===== config.mk =====
export PLATFORM = asap7
export DESIGN_NAME = mag_cmp_serial
export DESIGN_NICKNAME = d
export VERILOG_FILES = /design/src/rtl/mag_cmp_pkg.sv /design/src/rtl/mag_cmp_serial_cmp2_cell.sv /design/src/rtl/mag_cmp_serial.sv
export SDC_FILE = /design/constraint.sdc
export NUM_CORES = 1
export LEC_CHECK = 0
export CAP_MARGIN = 10
export CORE_AREA = 1 1 5.1 5.3
export CORNER = WC
export DETAILED_ROUTE_END_ITERATION = 10
export DIE_AREA = 0 0 6.1 6.3
export DONT_BUFFER_PORTS = 1
export GPL_TIMING_DRIVEN = 0
export SLEW_MARGIN = 20
export SYNTH_ARGS = -nofsm -noshare
export SYNTH_HDL_FRONTEND = slang
export SYNTH_SLANG_ARGS = --single-unit

===== constraint.sdc =====
# times in ps, capacitances in fF
create_clock -name clk -period 340 [get_ports clk]
set_clock_uncertainty 10 [all_clocks]
set_input_delay 0 -clock clk [delete_from_list [all_inputs] [get_ports clk]]
set_output_delay 0 -clock clk [all_outputs]
set_load 3 [all_outputs]

===== src/rtl/mag_cmp_pkg.sv =====
// Shared types for the serial magnitude comparator: relation and FSM state
// encodings plus the one-hot result decoder.
package mag_cmp_pkg;

    typedef enum logic [1:0] {
        REL_EQ = 2'd0,
        REL_GT = 2'd1,
        REL_LT = 2'd2
    } rel_t;

    typedef enum logic [1:0] {
        S_IDLE = 2'd0,
        S_RUN  = 2'd1,
        S_DONE = 2'd2
    } state_t;

    // Returns {gt, eq, lt}; the unused encoding yields no flag at all.
    function automatic logic [2:0] rel_decode(input rel_t rel);
        logic [2:0] flags;
        case (rel)
            REL_GT:  flags = 3'b100;
            REL_EQ:  flags = 3'b010;
            REL_LT:  flags = 3'b001;
            default: flags = 3'b000;
        endcase
        return flags;
    endfunction

endpackage


===== src/rtl/mag_cmp_serial_cmp2_cell.sv =====
// Purely combinational 2-bit magnitude compare cell (gt/eq/lt of a vs b).
module cmp2_cell (
    input  logic [1:0] a,
    input  logic [1:0] b,
    output logic       gt,
    output logic       eq,
    output logic       lt
);

    assign gt = (a[1] & ~b[1]) | (~(a[1] ^ b[1]) & a[0] & ~b[0]);
    assign lt = (b[1] & ~a[1]) | (~(a[1] ^ b[1]) & b[0] & ~a[0]);
    assign eq = ~(a[1] ^ b[1]) & ~(a[0] ^ b[0]);

endmodule


===== src/rtl/mag_cmp_serial.sv =====
// Serial WIDTH-bit magnitude comparator consuming MSB-first 2-bit digit pairs.
// Define MAG_CMP_SIGNED_EN for a two's-complement compare (top digit sign flip).
module mag_cmp_serial
    import mag_cmp_pkg::*;
#(
    parameter int WIDTH = 8
) (
    input  logic       clk,
    input  logic       rst,
    input  logic       start,
    input  logic       dig_valid,
    output logic       dig_ready,
    input  logic [1:0] a_dig,
    input  logic [1:0] b_dig,
    output logic       res_valid,
    input  logic       res_ready,
    output logic       a_gt_b,
    output logic       a_eq_b,
    output logic       a_lt_b,
    output logic       busy
);

    localparam int DIGITS = WIDTH / 2;
    localparam int CNT_W  = (DIGITS > 1) ? $clog2(DIGITS) : 1;
    localparam logic [CNT_W-1:0] LAST_CNT = CNT_W'(DIGITS - 1);
    localparam logic [CNT_W-1:0] CNT_ONE  = CNT_W'(1);

    state_t           state_q, state_d;
    logic [CNT_W-1:0] cnt_q, cnt_d;
    rel_t             rel_q, rel_d;

    logic [1:0] cell_a_s, cell_b_s;
    logic       cell_gt_s, cell_eq_s, cell_lt_s;
    rel_t       cell_rel_s;
    logic       accept_s;
    logic [2:0] flags_s;

`ifdef MAG_CMP_SIGNED_EN
    // The sign bit lives in the MSB of the first digit; flipping it maps
    // two's-complement order onto unsigned order.
    assign cell_a_s = (cnt_q == '0) ? {~a_dig[1], a_dig[0]} : a_dig;
    assign cell_b_s = (cnt_q == '0) ? {~b_dig[1], b_dig[0]} : b_dig;
`else
    assign cell_a_s = a_dig;
    assign cell_b_s = b_dig;
`endif

    cmp2_cell u_cell (
        .a  (cell_a_s),
        .b  (cell_b_s),
        .gt (cell_gt_s),
        .eq (cell_eq_s),
        .lt (cell_lt_s)
    );

    assign cell_rel_s = cell_gt_s ? REL_GT : (cell_lt_s ? REL_LT : REL_EQ);
    assign accept_s   = (state_q == S_RUN) && dig_valid;

    // Next-state, digit counter and running relation.
    always_comb begin
        state_d = state_q;
        cnt_d   = cnt_q;
        rel_d   = rel_q;
        case (state_q)
            S_IDLE: begin
                if (start) begin
                    state_d = S_RUN;
                    cnt_d   = '0;
                    rel_d   = REL_EQ;
                end else begin
                    state_d = S_IDLE;
                end
            end
            S_RUN: begin
                if (accept_s) begin
                    // The first unequal digit decides; later digits cannot override it.
                    if (rel_q == REL_EQ) begin
                        rel_d = cell_rel_s;
                    end else begin
                        rel_d = rel_q;
                    end
                    if (cnt_q == LAST_CNT) begin
                        cnt_d   = '0;
                        state_d = S_DONE;
                    end else begin
                        cnt_d   = cnt_q + CNT_ONE;
                    end
                end else begin
                    state_d = S_RUN;
                end
            end
            S_DONE: begin
                if (res_ready) begin
                    state_d = S_IDLE;
                end else begin
                    state_d = S_DONE;
                end
            end
            default: begin
                state_d = S_IDLE;
                cnt_d   = '0;
                rel_d   = REL_EQ;
            end
        endcase
    end

    // State, counter and relation registers.
    always_ff @(posedge clk or posedge rst) begin
        if (rst) begin
            state_q <= S_IDLE;
            cnt_q   <= '0;
            rel_q   <= REL_EQ;
        end else begin
            state_q <= state_d;
            cnt_q   <= cnt_d;
            rel_q   <= rel_d;
        end
    end

    // Outputs depend only on registered state, never on inputs.
    assign dig_ready = (state_q == S_RUN);
    assign res_valid = (state_q == S_DONE);
    assign busy      = (state_q != S_IDLE);
    assign flags_s   = res_valid ? rel_decode(rel_q) : 3'b000;
    assign a_gt_b    = flags_s[2];
    assign a_eq_b    = flags_s[1];
    assign a_lt_b    = flags_s[0];

endmodule


==> impl.org, run 1 <==
** Place
- Setup slack at placement :: 39.10 ps
- During placement, the flow inserted port buffers numbering 0.
- The congestion estimate from routability-driven global placement came to 0.4792.
- Summed over all nets, the half-perimeter wirelength after detailed placement is 87.90 um.
- Summing all placed instances gives a cell area of 7.305 um2.

** Synthesis
- Synthesis instantiated 22 different standard cells from the library.
- Summing the areas of all xor and xnor instances in the mapped netlist gives 2.582% of the synthesized area.
- Sequential share of the synthesized area :: 36.62%
- Post-synthesis cell area :: 6.211 um2
- For this run, the number of Yosys warnings is 1.
- Synthesis produced 52 cells.
- In this run the mean area of a mapped cell was 0.1194 um2.
- Among all flip-flop cells after synthesis, the most frequent one is DFFASRHQNx1_ASAP7_75t_R.
- Number of flip-flops and latches in the synthesized netlist :: 6
- The synthesized netlist devotes 23.71% of its cell area to compound gates.
- Adder and majority cell fraction of the synthesized area :: 0%
- The synthesized netlist devotes 19.72% of its cell area to simple gates.
- Proportion of register bits with asynchronous set or reset after synthesis :: 100.0%
- Main combinational cell family by area after synthesis :: compound AO/OA/AOI/OAI gates

** Clock network
- For this design, the CTS-stage hold fixing added 16 buffers.
- Number of buffers between clock root and the deepest sink :: 2
- In this run, CTS created clock tree buffers numbering 3.
- CTS tree :: built
- The tree built by TritonCTS fans out to 6 sinks.
- Resize count post-CTS :: 0
- Postcts setup bufs :: 0
- After clock tree synthesis, the clock-pin slew on the worst setup and hold paths is 20 ps.
- Clock latency on the worst-skew pair :: 52 ps
- The tree is rooted in a BUFx2_ASAP7_75t_R.
- H-tree depth reported by CTS :: 1

** Final layout
- With fillers left out, the area of the finished cells amounts to 8.690 um2.
- The layout has 104 filler cells.
- Final antenna diode count :: 0
- Summing all multi-input logic gate instances after layout gives 2.858 um2.
- Sequential cell area :: 2.274 um2
- The net count of the finished layout is 87.
- Share of cells above drive strength 1 :: 44.74%
- The area growth from synthesis to layout is 39.91%.

** Pwr
- Combinational cells account for 57.4% of the total power.
- Relative contribution of sequential cells to total power :: 30.8%
- Net switching share of the total power :: 35.64%
- The analysis attributes to cell leakage a power of 86.93 nW.
- Internal power :: 0.07029 mW
- Clock Power Share :: 11.7%
- Power density normalized to cell area :: 12580 nW/um2
- The analysis attributes to net switching a power of 0.03897 mW.
- Worst voltage drop across the vdd grid :: 3.347 mV

** Floorplan
- The floorplan has 15 rows.
- Area of the core region :: 16.40 um2
- Measured along the x axis, the die boundary spans 6.100 um.
- Total I/O pin count :: 15
- Die footprint :: 38.43 um2
- The initial utilization of the core area, before any placement, comes to 37.87%.
- Chip Height :: 6.300 um

** Drt
- Number of remaining DRC errors :: 0
- In this run the top signal layer used is M5.
- The first routing iteration left 3 violations.
- Detailed-routing wirelength on M2 :: 44 um
- Routed via count :: 519
- Routed length on M3 :: 48 um
- Total Wirelength :: 117 um
- Post-DR vias/cell :: 4.896
- The first detailed-routing pass ran for 2 iterations.
- Remaining antenna violation count :: 0
- WL/cell :: 1.104 um
- Wire length on M4 :: 13 um

** Setup path
- Broken down by cell family, the worst path's largest delay share belongs to flip-flops.
- The most critical setup path has its startpoint at state_q[0]$_DFFE_PP0P_.
- At the worst endpoint, the arrival time is 341 ps.
- Type of the worst setup path :: register to register
- STA classifies the critical path endpoint as a register.
- Crit path largest cell delay :: 93 ps
- WP data required :: 352 ps
- In this run the register-to-register setup slack is 11 ps.
- FF-to-FF Start :: state_q[0]$_DFFE_PP0P_
- Type of element launching the critical path :: register
- For the worst flop-to-flop path, the logic depth is 6.
- Endpoint of the lowest-slack register-to-register path :: rel_q[1]$_DFFE_PP0P_
- In this run the worst path has a maximum fanout of 8.
- Traced cell by cell, the critical path runs through BUFx6f, INVx2, AND2x4, AND4x1, AO21x2, BUFx2.
- Together, buffers and inverters on the worst path number 3.
- The slowest stage of the critical path is the DFFASRHQNx1_ASAP7_75t_R cell.

** STA
- Headroom to the max-slew limit came out at 78.23%.
- Maximum clock frequency :: 3.038 GHz
- # setup viols final :: 0
- Sum of negative setup slack :: 0 ps
- The number of hold violations in the final report was 0.
- In the finished design, the share of the clock period the worst path needs comes to 96.80%.
- Final critical path time including I/O delays and setup :: 329.1 ps
- Transition time at the pin with the least slew margin :: 69.65 ps
- Setup repair after global routing missed its margin :: false
- The total count of max-transition violations in the final report was 0.
- Across all setup checks in the final design, the least slack found is 10.88 ps.

** Hold path
- The worst hold path begins at dig_valid.
- The tightest min-delay check is of the input pin to register type.
- Cell depth of the worst min-delay path :: 3
- Destination of the worst hold path :: cnt_q[0]$_DFFE_PP0P_

** Status
- Outcome :: completed

** Global route
- After global routing the overflow that remains totals 0.
- Via count of the first global-routing pass :: 540
- Maximum number of pins on one net before global-route repair :: 9
- Global routing used 4.240% of the available tracks.
- First-pass GRT wire length :: 202 um

** Run
- Total of max-cap violations :: 0
[cells in the final DEF, fill, tap and decap left out, drive strengths merged, types with 2 or more instances in the layout]
| master | instances |
|---|---|
| TIEHI | 6 |
| AND3 | 5 |
| DFFASRHQN | 6 |
| AND2 | 2 |
| NAND2 | 2 |
| BUF | 23 |
| AO21 | 6 |
| OR3 | 2 |
| OA211 | 3 |
| INV | 13 |
| OA21 | 2 |
[area by class of cell]
| class | count | area share [%] |
|---|---|---|
| multi-input combinational | 28 | 32.89 |
| sequential | 6 | 26.17 |
| timing repair buffer | 16 | 13.42 |
| tap | 30 | 10.07 |
| inverter | 13 | 6.711 |
| buffer | 4 | 5.201 |
| tie | 6 | 3.020 |
| clock buffer | 3 | 2.517 |
[stage by stage]
| step | total power [mW] | util, % | hold slack [ps] | std cells |
|---|---|---|---|---|
| 6_report | 0.1093 | 52.98 | 4.849 | 106 |
| 3_3_place_gp | 0.09075 | 44.53 | -11.69 | 87 |
| 3_5_place_dp | 0.09103 | 44.53 | -11.07 | 87 |
| 2_1_floorplan | 0.08641 | - | -19.00 | 57 |
| 4_1_cts | 0.1098 | 52.98 | 5.833 | 106 |
| 5_1_grt | 0.1140 | 52.98 | 4.055 | 106 |
[routing by layer]
metal  track usage [%]  vias up
M5               2.938        0
M2               8.687      265
M4               2.294       11
M3               7.242       30
M6                   0        0
M7                   0        -
M1                   -      213
[flip-flops by register name, indices dropped and copies added (netlist names)]
name and count:
rel_q 2, state_q 2, cnt_q 2
[cell usage after synthesis, types with 2 or more instances]
| cell type | instances | share of area [%] |
|---|---|---|
| AND3x1_ASAP7_75t_R | 5 | 7.0 |
| AO21x1_ASAP7_75t_R | 5 | 7.0 |
| BUFx6f_ASAP7_75t_R | 2 | 4.7 |
| DFFASRHQNx1_ASAP7_75t_R | 6 | 37 |
| INVx1_ASAP7_75t_R | 12 | 8.5 |
| NAND2x1_ASAP7_75t_R | 2 | 2.8 |
| OA211x2_ASAP7_75t_R | 3 | 5.6 |
| OA21x2_ASAP7_75t_R | 2 | 3.3 |
| OR3x1_ASAP7_75t_R | 2 | 2.8 |
[power groups by stage]
stage | logic (mW) | clock network [mW] | registers [mW]
after floorplan | 0.0535 | 0 | 0.0329
after global placement | 0.0568 | 0 | 0.0339
after detailed placement | 0.0569 | 0 | 0.0341
after CTS | 0.0631 | 0.0129 | 0.0338
after global routing | 0.0657 | 0.0138 | 0.0345
final | 0.0628 | 0.0128 | 0.0337
[how the worst max path moves through the flow]
stage / cells after the start / end
2_1_floorplan: 5 / rel_q[1]$_DFFE_PP0P_
3_3_place_gp: 5 / rel_q[1]$_DFFE_PP0P_
3_5_place_dp: 5 / rel_q[1]$_DFFE_PP0P_
4_1_cts: 6 / rel_q[1]$_DFFE_PP0P_
5_1_grt: 4 / a_lt_b
6_report: 6 / rel_q[1]$_DFFE_PP0P_
[worst reg2reg max path: cells and delay by family (launching register included)]
kind                   cells  stage delay, ps
buffers and inverters      3              81
flip-flops                 1              93
AND/OR/NAND/NOR            2              85
AO/OA/AOI/OAI              1              30
[cells by family after synthesis]
kind of cell | after synthesis
XOR/XNOR | 1
AO/OA/AOI/OAI | 14
other | 1
AND/OR/NAND/NOR | 13
flip-flops | 6
buffers and inverters | 17
Power figures use the tool's default switching activity.
==> run 2: changes to the inputs <==
ABC_AREA = 1   (was unset)
SYNTH_HIERARCHICAL = 1   (was unset)
SYNTH_MINIMUM_KEEP_SIZE = 0   (was unset)
==> run 2 against run 1 <==
Via count rose by 12%; core utilization rose by 11 points; die area did not move; first-iteration DRC count rose by 100%; combinational power rose by 23%; final area rose by 21%; cell count rose by 13%; worst setup slack got worse by 3.8 ps; non-clock buffer count did not move; critical path type unchanged.
==> impl.org, run 2 <==
** Clock network
- H-tree depth reported by CTS :: 1 (unchanged)
- Clock buffer count from CTS :: 3 (unchanged)
- TritonCTS built the clock tree.
- Number of buffers between clock root and the deepest sink :: 2 (unchanged)
- The clock transition at the register clock pins on the worst setup and hold paths after CTS came to 21 ps (about the same).
- Number of sinks on the clock net :: 6 (unchanged)
- The source-to-sink clock delay at the later pin of the worst-skew pair came to 53 ps (about the same).
- CTS placed an instance of BUFx2_ASAP7_75t_R at the clock tree root.

** Final layout
- Sequential cell area :: 2.274 um2 (unchanged)
- The number of inserted diodes is 0 (unchanged).
- The proportion of layout cells with a drive suffix above 1 came to 47.78% (+3.0 points).
- The area occupied by multi-input gates was 4.432 um2 (+55%).
- Final core area utilization :: 64.00% (+11 points)
- Most frequent standard cell in the layout excluding fill and tap cells :: BUFx2_ASAP7_75t_R
- Area overhead of the layout relative to synthesis :: 40.62%
- Filler Cells Inserted :: 104 (unchanged)
- The library cells used most frequently in the layout, excluding fill and tap cells, are 20 x BUFx2_ASAP7_75t_R, 9 x INVx1_ASAP7_75t_R, 8 x INVx2_ASAP7_75t_R.
- The layout net count is 101 (+16%).
- The largest registers in the layout are cnt_q (2), rel_q (2), state_q (2).

** Setup path
- The worst reg-to-reg path cell count was 5 (-1).
- Logic depth of the worst path, buffers included :: 5 (-1)
- Category of the worst setup path capture point :: register
- Type of the worst setup path :: register to register
- Top cell family by delay on the critical path :: flip-flops
- The worst-path maximum fanout was 6 (-2).
- The data arrival at the endpoint of the critical path was 343 ps (about the same).
- The slowest stage of the critical path is the DFFASRHQNx1_ASAP7_75t_R cell.
- Crit path top cell by count :: OAI21x1_ASAP7_75t_R
- Traced cell by cell, the critical path runs through NOR2x2, OAI21x1, INVx2, OAI21x1, NAND2x2.
- The required time at the worst-slack endpoint was 350 ps (-3 ps).
- Worst Path Buf+Inv :: 1 (-2)
- STA classifies the critical path startpoint as a register.
- The delay contributed by the slowest stage of the critical path was 119 ps (+26 ps).

** STA
- The final number of setup-violating endpoints is 0 (unchanged).
- Maximum clock frequency :: 3.003 GHz (-1.2%)
- Relative slew margins :: 73.41% (-4.8 points)
- The worst-margin pin slew was 85.07 ps (+15.43 ps).
- The total count of max-transition violations in the final report is 0 (unchanged).
- The smallest hold slack was 6.538 ps (+1.689 ps).
- Post-route clock period utilization :: 97.93% (+1.1 points)
- The number of hold violations in the final report was 0 (unchanged).
- Setup repair after global routing missed its margin :: true
- The time the worst path needs with I/O delays and setup is 333.0 ps (+3.842 ps).

** Pwr
- Worst voltage drop across the vdd grid :: 3.624 mV (+8.3%)
- Power density normalized to cell area :: 11730 nW/um2 (-6.8%)
- Leakage dissipation :: 97.49 nW (+12%)

** Drt
- The sum of M3 wire segment lengths after detailed routing was 68 um (+42%).
- The count of TritonRoute iterations in the first routing pass is 2 (unchanged).
- The total routed wire length on the M2 layer is 48 um (+9.1%).
- DRC violation total after the first TritonRoute iteration :: 6 (+3)
- Wire length on M4 :: 13 um (unchanged)
- Remaining antenna violation count :: 0 (unchanged)
- The number of vias after detailed routing was 579 (+12%).
- The post-detailed-route DRC marker count was 0 (unchanged).
- The detail-routed via count per cell was 4.825 (-1.5%).
- The final routed wirelength across all metal layers is 134 um (+15%).
- WL/cell :: 1.117 um (+1.2%)

** Synthesis
- Mean Syn Cell Area :: 0.1185 um2 (-0.80%)
- The count of warnings emitted by yosys is 33 (+32).
- The number of standard cells after synthesis was 63 (+21%).
- The total standard cell area after synthesis is 7.465 um2 (+20%).

** Run
- The max-cap violation count came to 0 (unchanged).

** Global route
- The pin count of the biggest net entering global routing is 7 (-2).
- First-pass GRT wire length :: 229 um (+13%)
- Via count of the first global-routing pass :: 557 (+3.1%)
- The all-layer global routing usage was 4.774% (+0.53 points).
- The total congestion overflow after global routing is 0 (unchanged).

** Place
- The port buffer count is 0 (unchanged).
- Estimated wirelength of the detail-placed design :: 97.80 um (+11%)
- The routability congestion estimate from global placement was 0.4801 (+0.19%).

** Floorplan
- Die footprint :: 38.43 um2 (unchanged)
- The die height was 6.300 um (unchanged).
- The die extent in x came to 6.100 um (unchanged).
- The number of primary I/O pins came to 15 (unchanged).
- The placeable core area was 16.40 um2 (unchanged).
- The initial core utilization was 45.51% (+7.6 points).
- Rows :: 15 (unchanged)

** Hold path
- The count of cells along the worst hold path is 4 (+1).
- Worst min-delay path class :: input pin to register

** Status
- The flow ran to the end, and the final reports show no timing, DRC or antenna violations.
-- run 2: layout make-up --
cell class	instances	area share [%]
Multi-Input combinational cell	37	42.22
Sequential cell	6	21.67
Timing Repair Buffer	19	13.61
Inverter	18	8.889
Tap cell	30	8.333
Tie cell	6	2.500
Clock buffer	3	2.083
Buffer	1	0.6944
-- run 2: stage by stage --
step	setup TNS (ps)	setup WS, ps	power [mW]	instance area [um2]	cells
2_1_floorplan	0	5.695	0.08837	7.684	68
3_3_place_gp	-35.19	-14.76	0.09309	8.558	98
3_5_place_dp	-48.90	-17.94	0.09350	8.558	98
4_1_cts	0	7.525	0.1127	9.958	116
5_1_grt	-4.263	-2.984	0.1286	10.50	120
6_report	0	7.040	0.1231	10.50	120
-- run 2: final timing paths --
kind,slack (ps),from,endpoint
worst min register to register,107,cnt_q[1]$_DFFE_PP0P_,cnt_q[1]$_DFFE_PP0P_
worst min-delay path,7,dig_valid,state_q[0]$_DFFE_PP0P_
max in group asynchronous,275,rst,cnt_q[1]$_DFFE_PP0P_
worst max register to register,7,state_q[0]$_DFFE_PP0P_,rel_q[0]$_DFFE_PP0P_
worst max-delay path,7,state_q[0]$_DFFE_PP0P_,rel_q[0]$_DFFE_PP0P_
min in group asynchronous,24,rst,state_q[1]$_DFFE_PP0P_
-- run 2: what timing repair did --
| action | 4_1_cts | 5_1_grt |
|---|---|---|
| hold buffers | 11 | 0 |
| pin swaps | 0 | 0 |
| gates resized for setup | 2 | 4 |
| endpoints found under the hold margin | 12 | 0 |
| endpoints found under the setup margin | 9 | 2 |
| setup buffers | 4 | 4 |
-- run 2: power breakdown --
group	switching [mW]	total [mW]	leakage (nW)	internal, mW
registers	0.00806	0.0331	13.3	0.0250
logic	0.0448	0.0774	81.4	0.0325
clock network	0.00573	0.0127	2.83	0.00696
-- run 2: metal layers --
metal | track usage [%] | vias up | part of all wire [%]
M5 | 1.088 | 0 | 3.0
M2 | 10.28 | 313 | 36
M3 | 9.194 | 20 | 51
M7 | 0 | - | 0
M6 | 0 | 0 | 0
M4 | 2.867 | 8 | 9.7
M1 | - | 238 | -
-- run 2: worst register-to-register path: cells and delay by family, from the launching register on --
kind,cells,stage delay [ps]
AOI/OAI and AO/OA,2,66
and+or+nand+nor,2,80
DFF,1,119
buffers and inverters,1,24
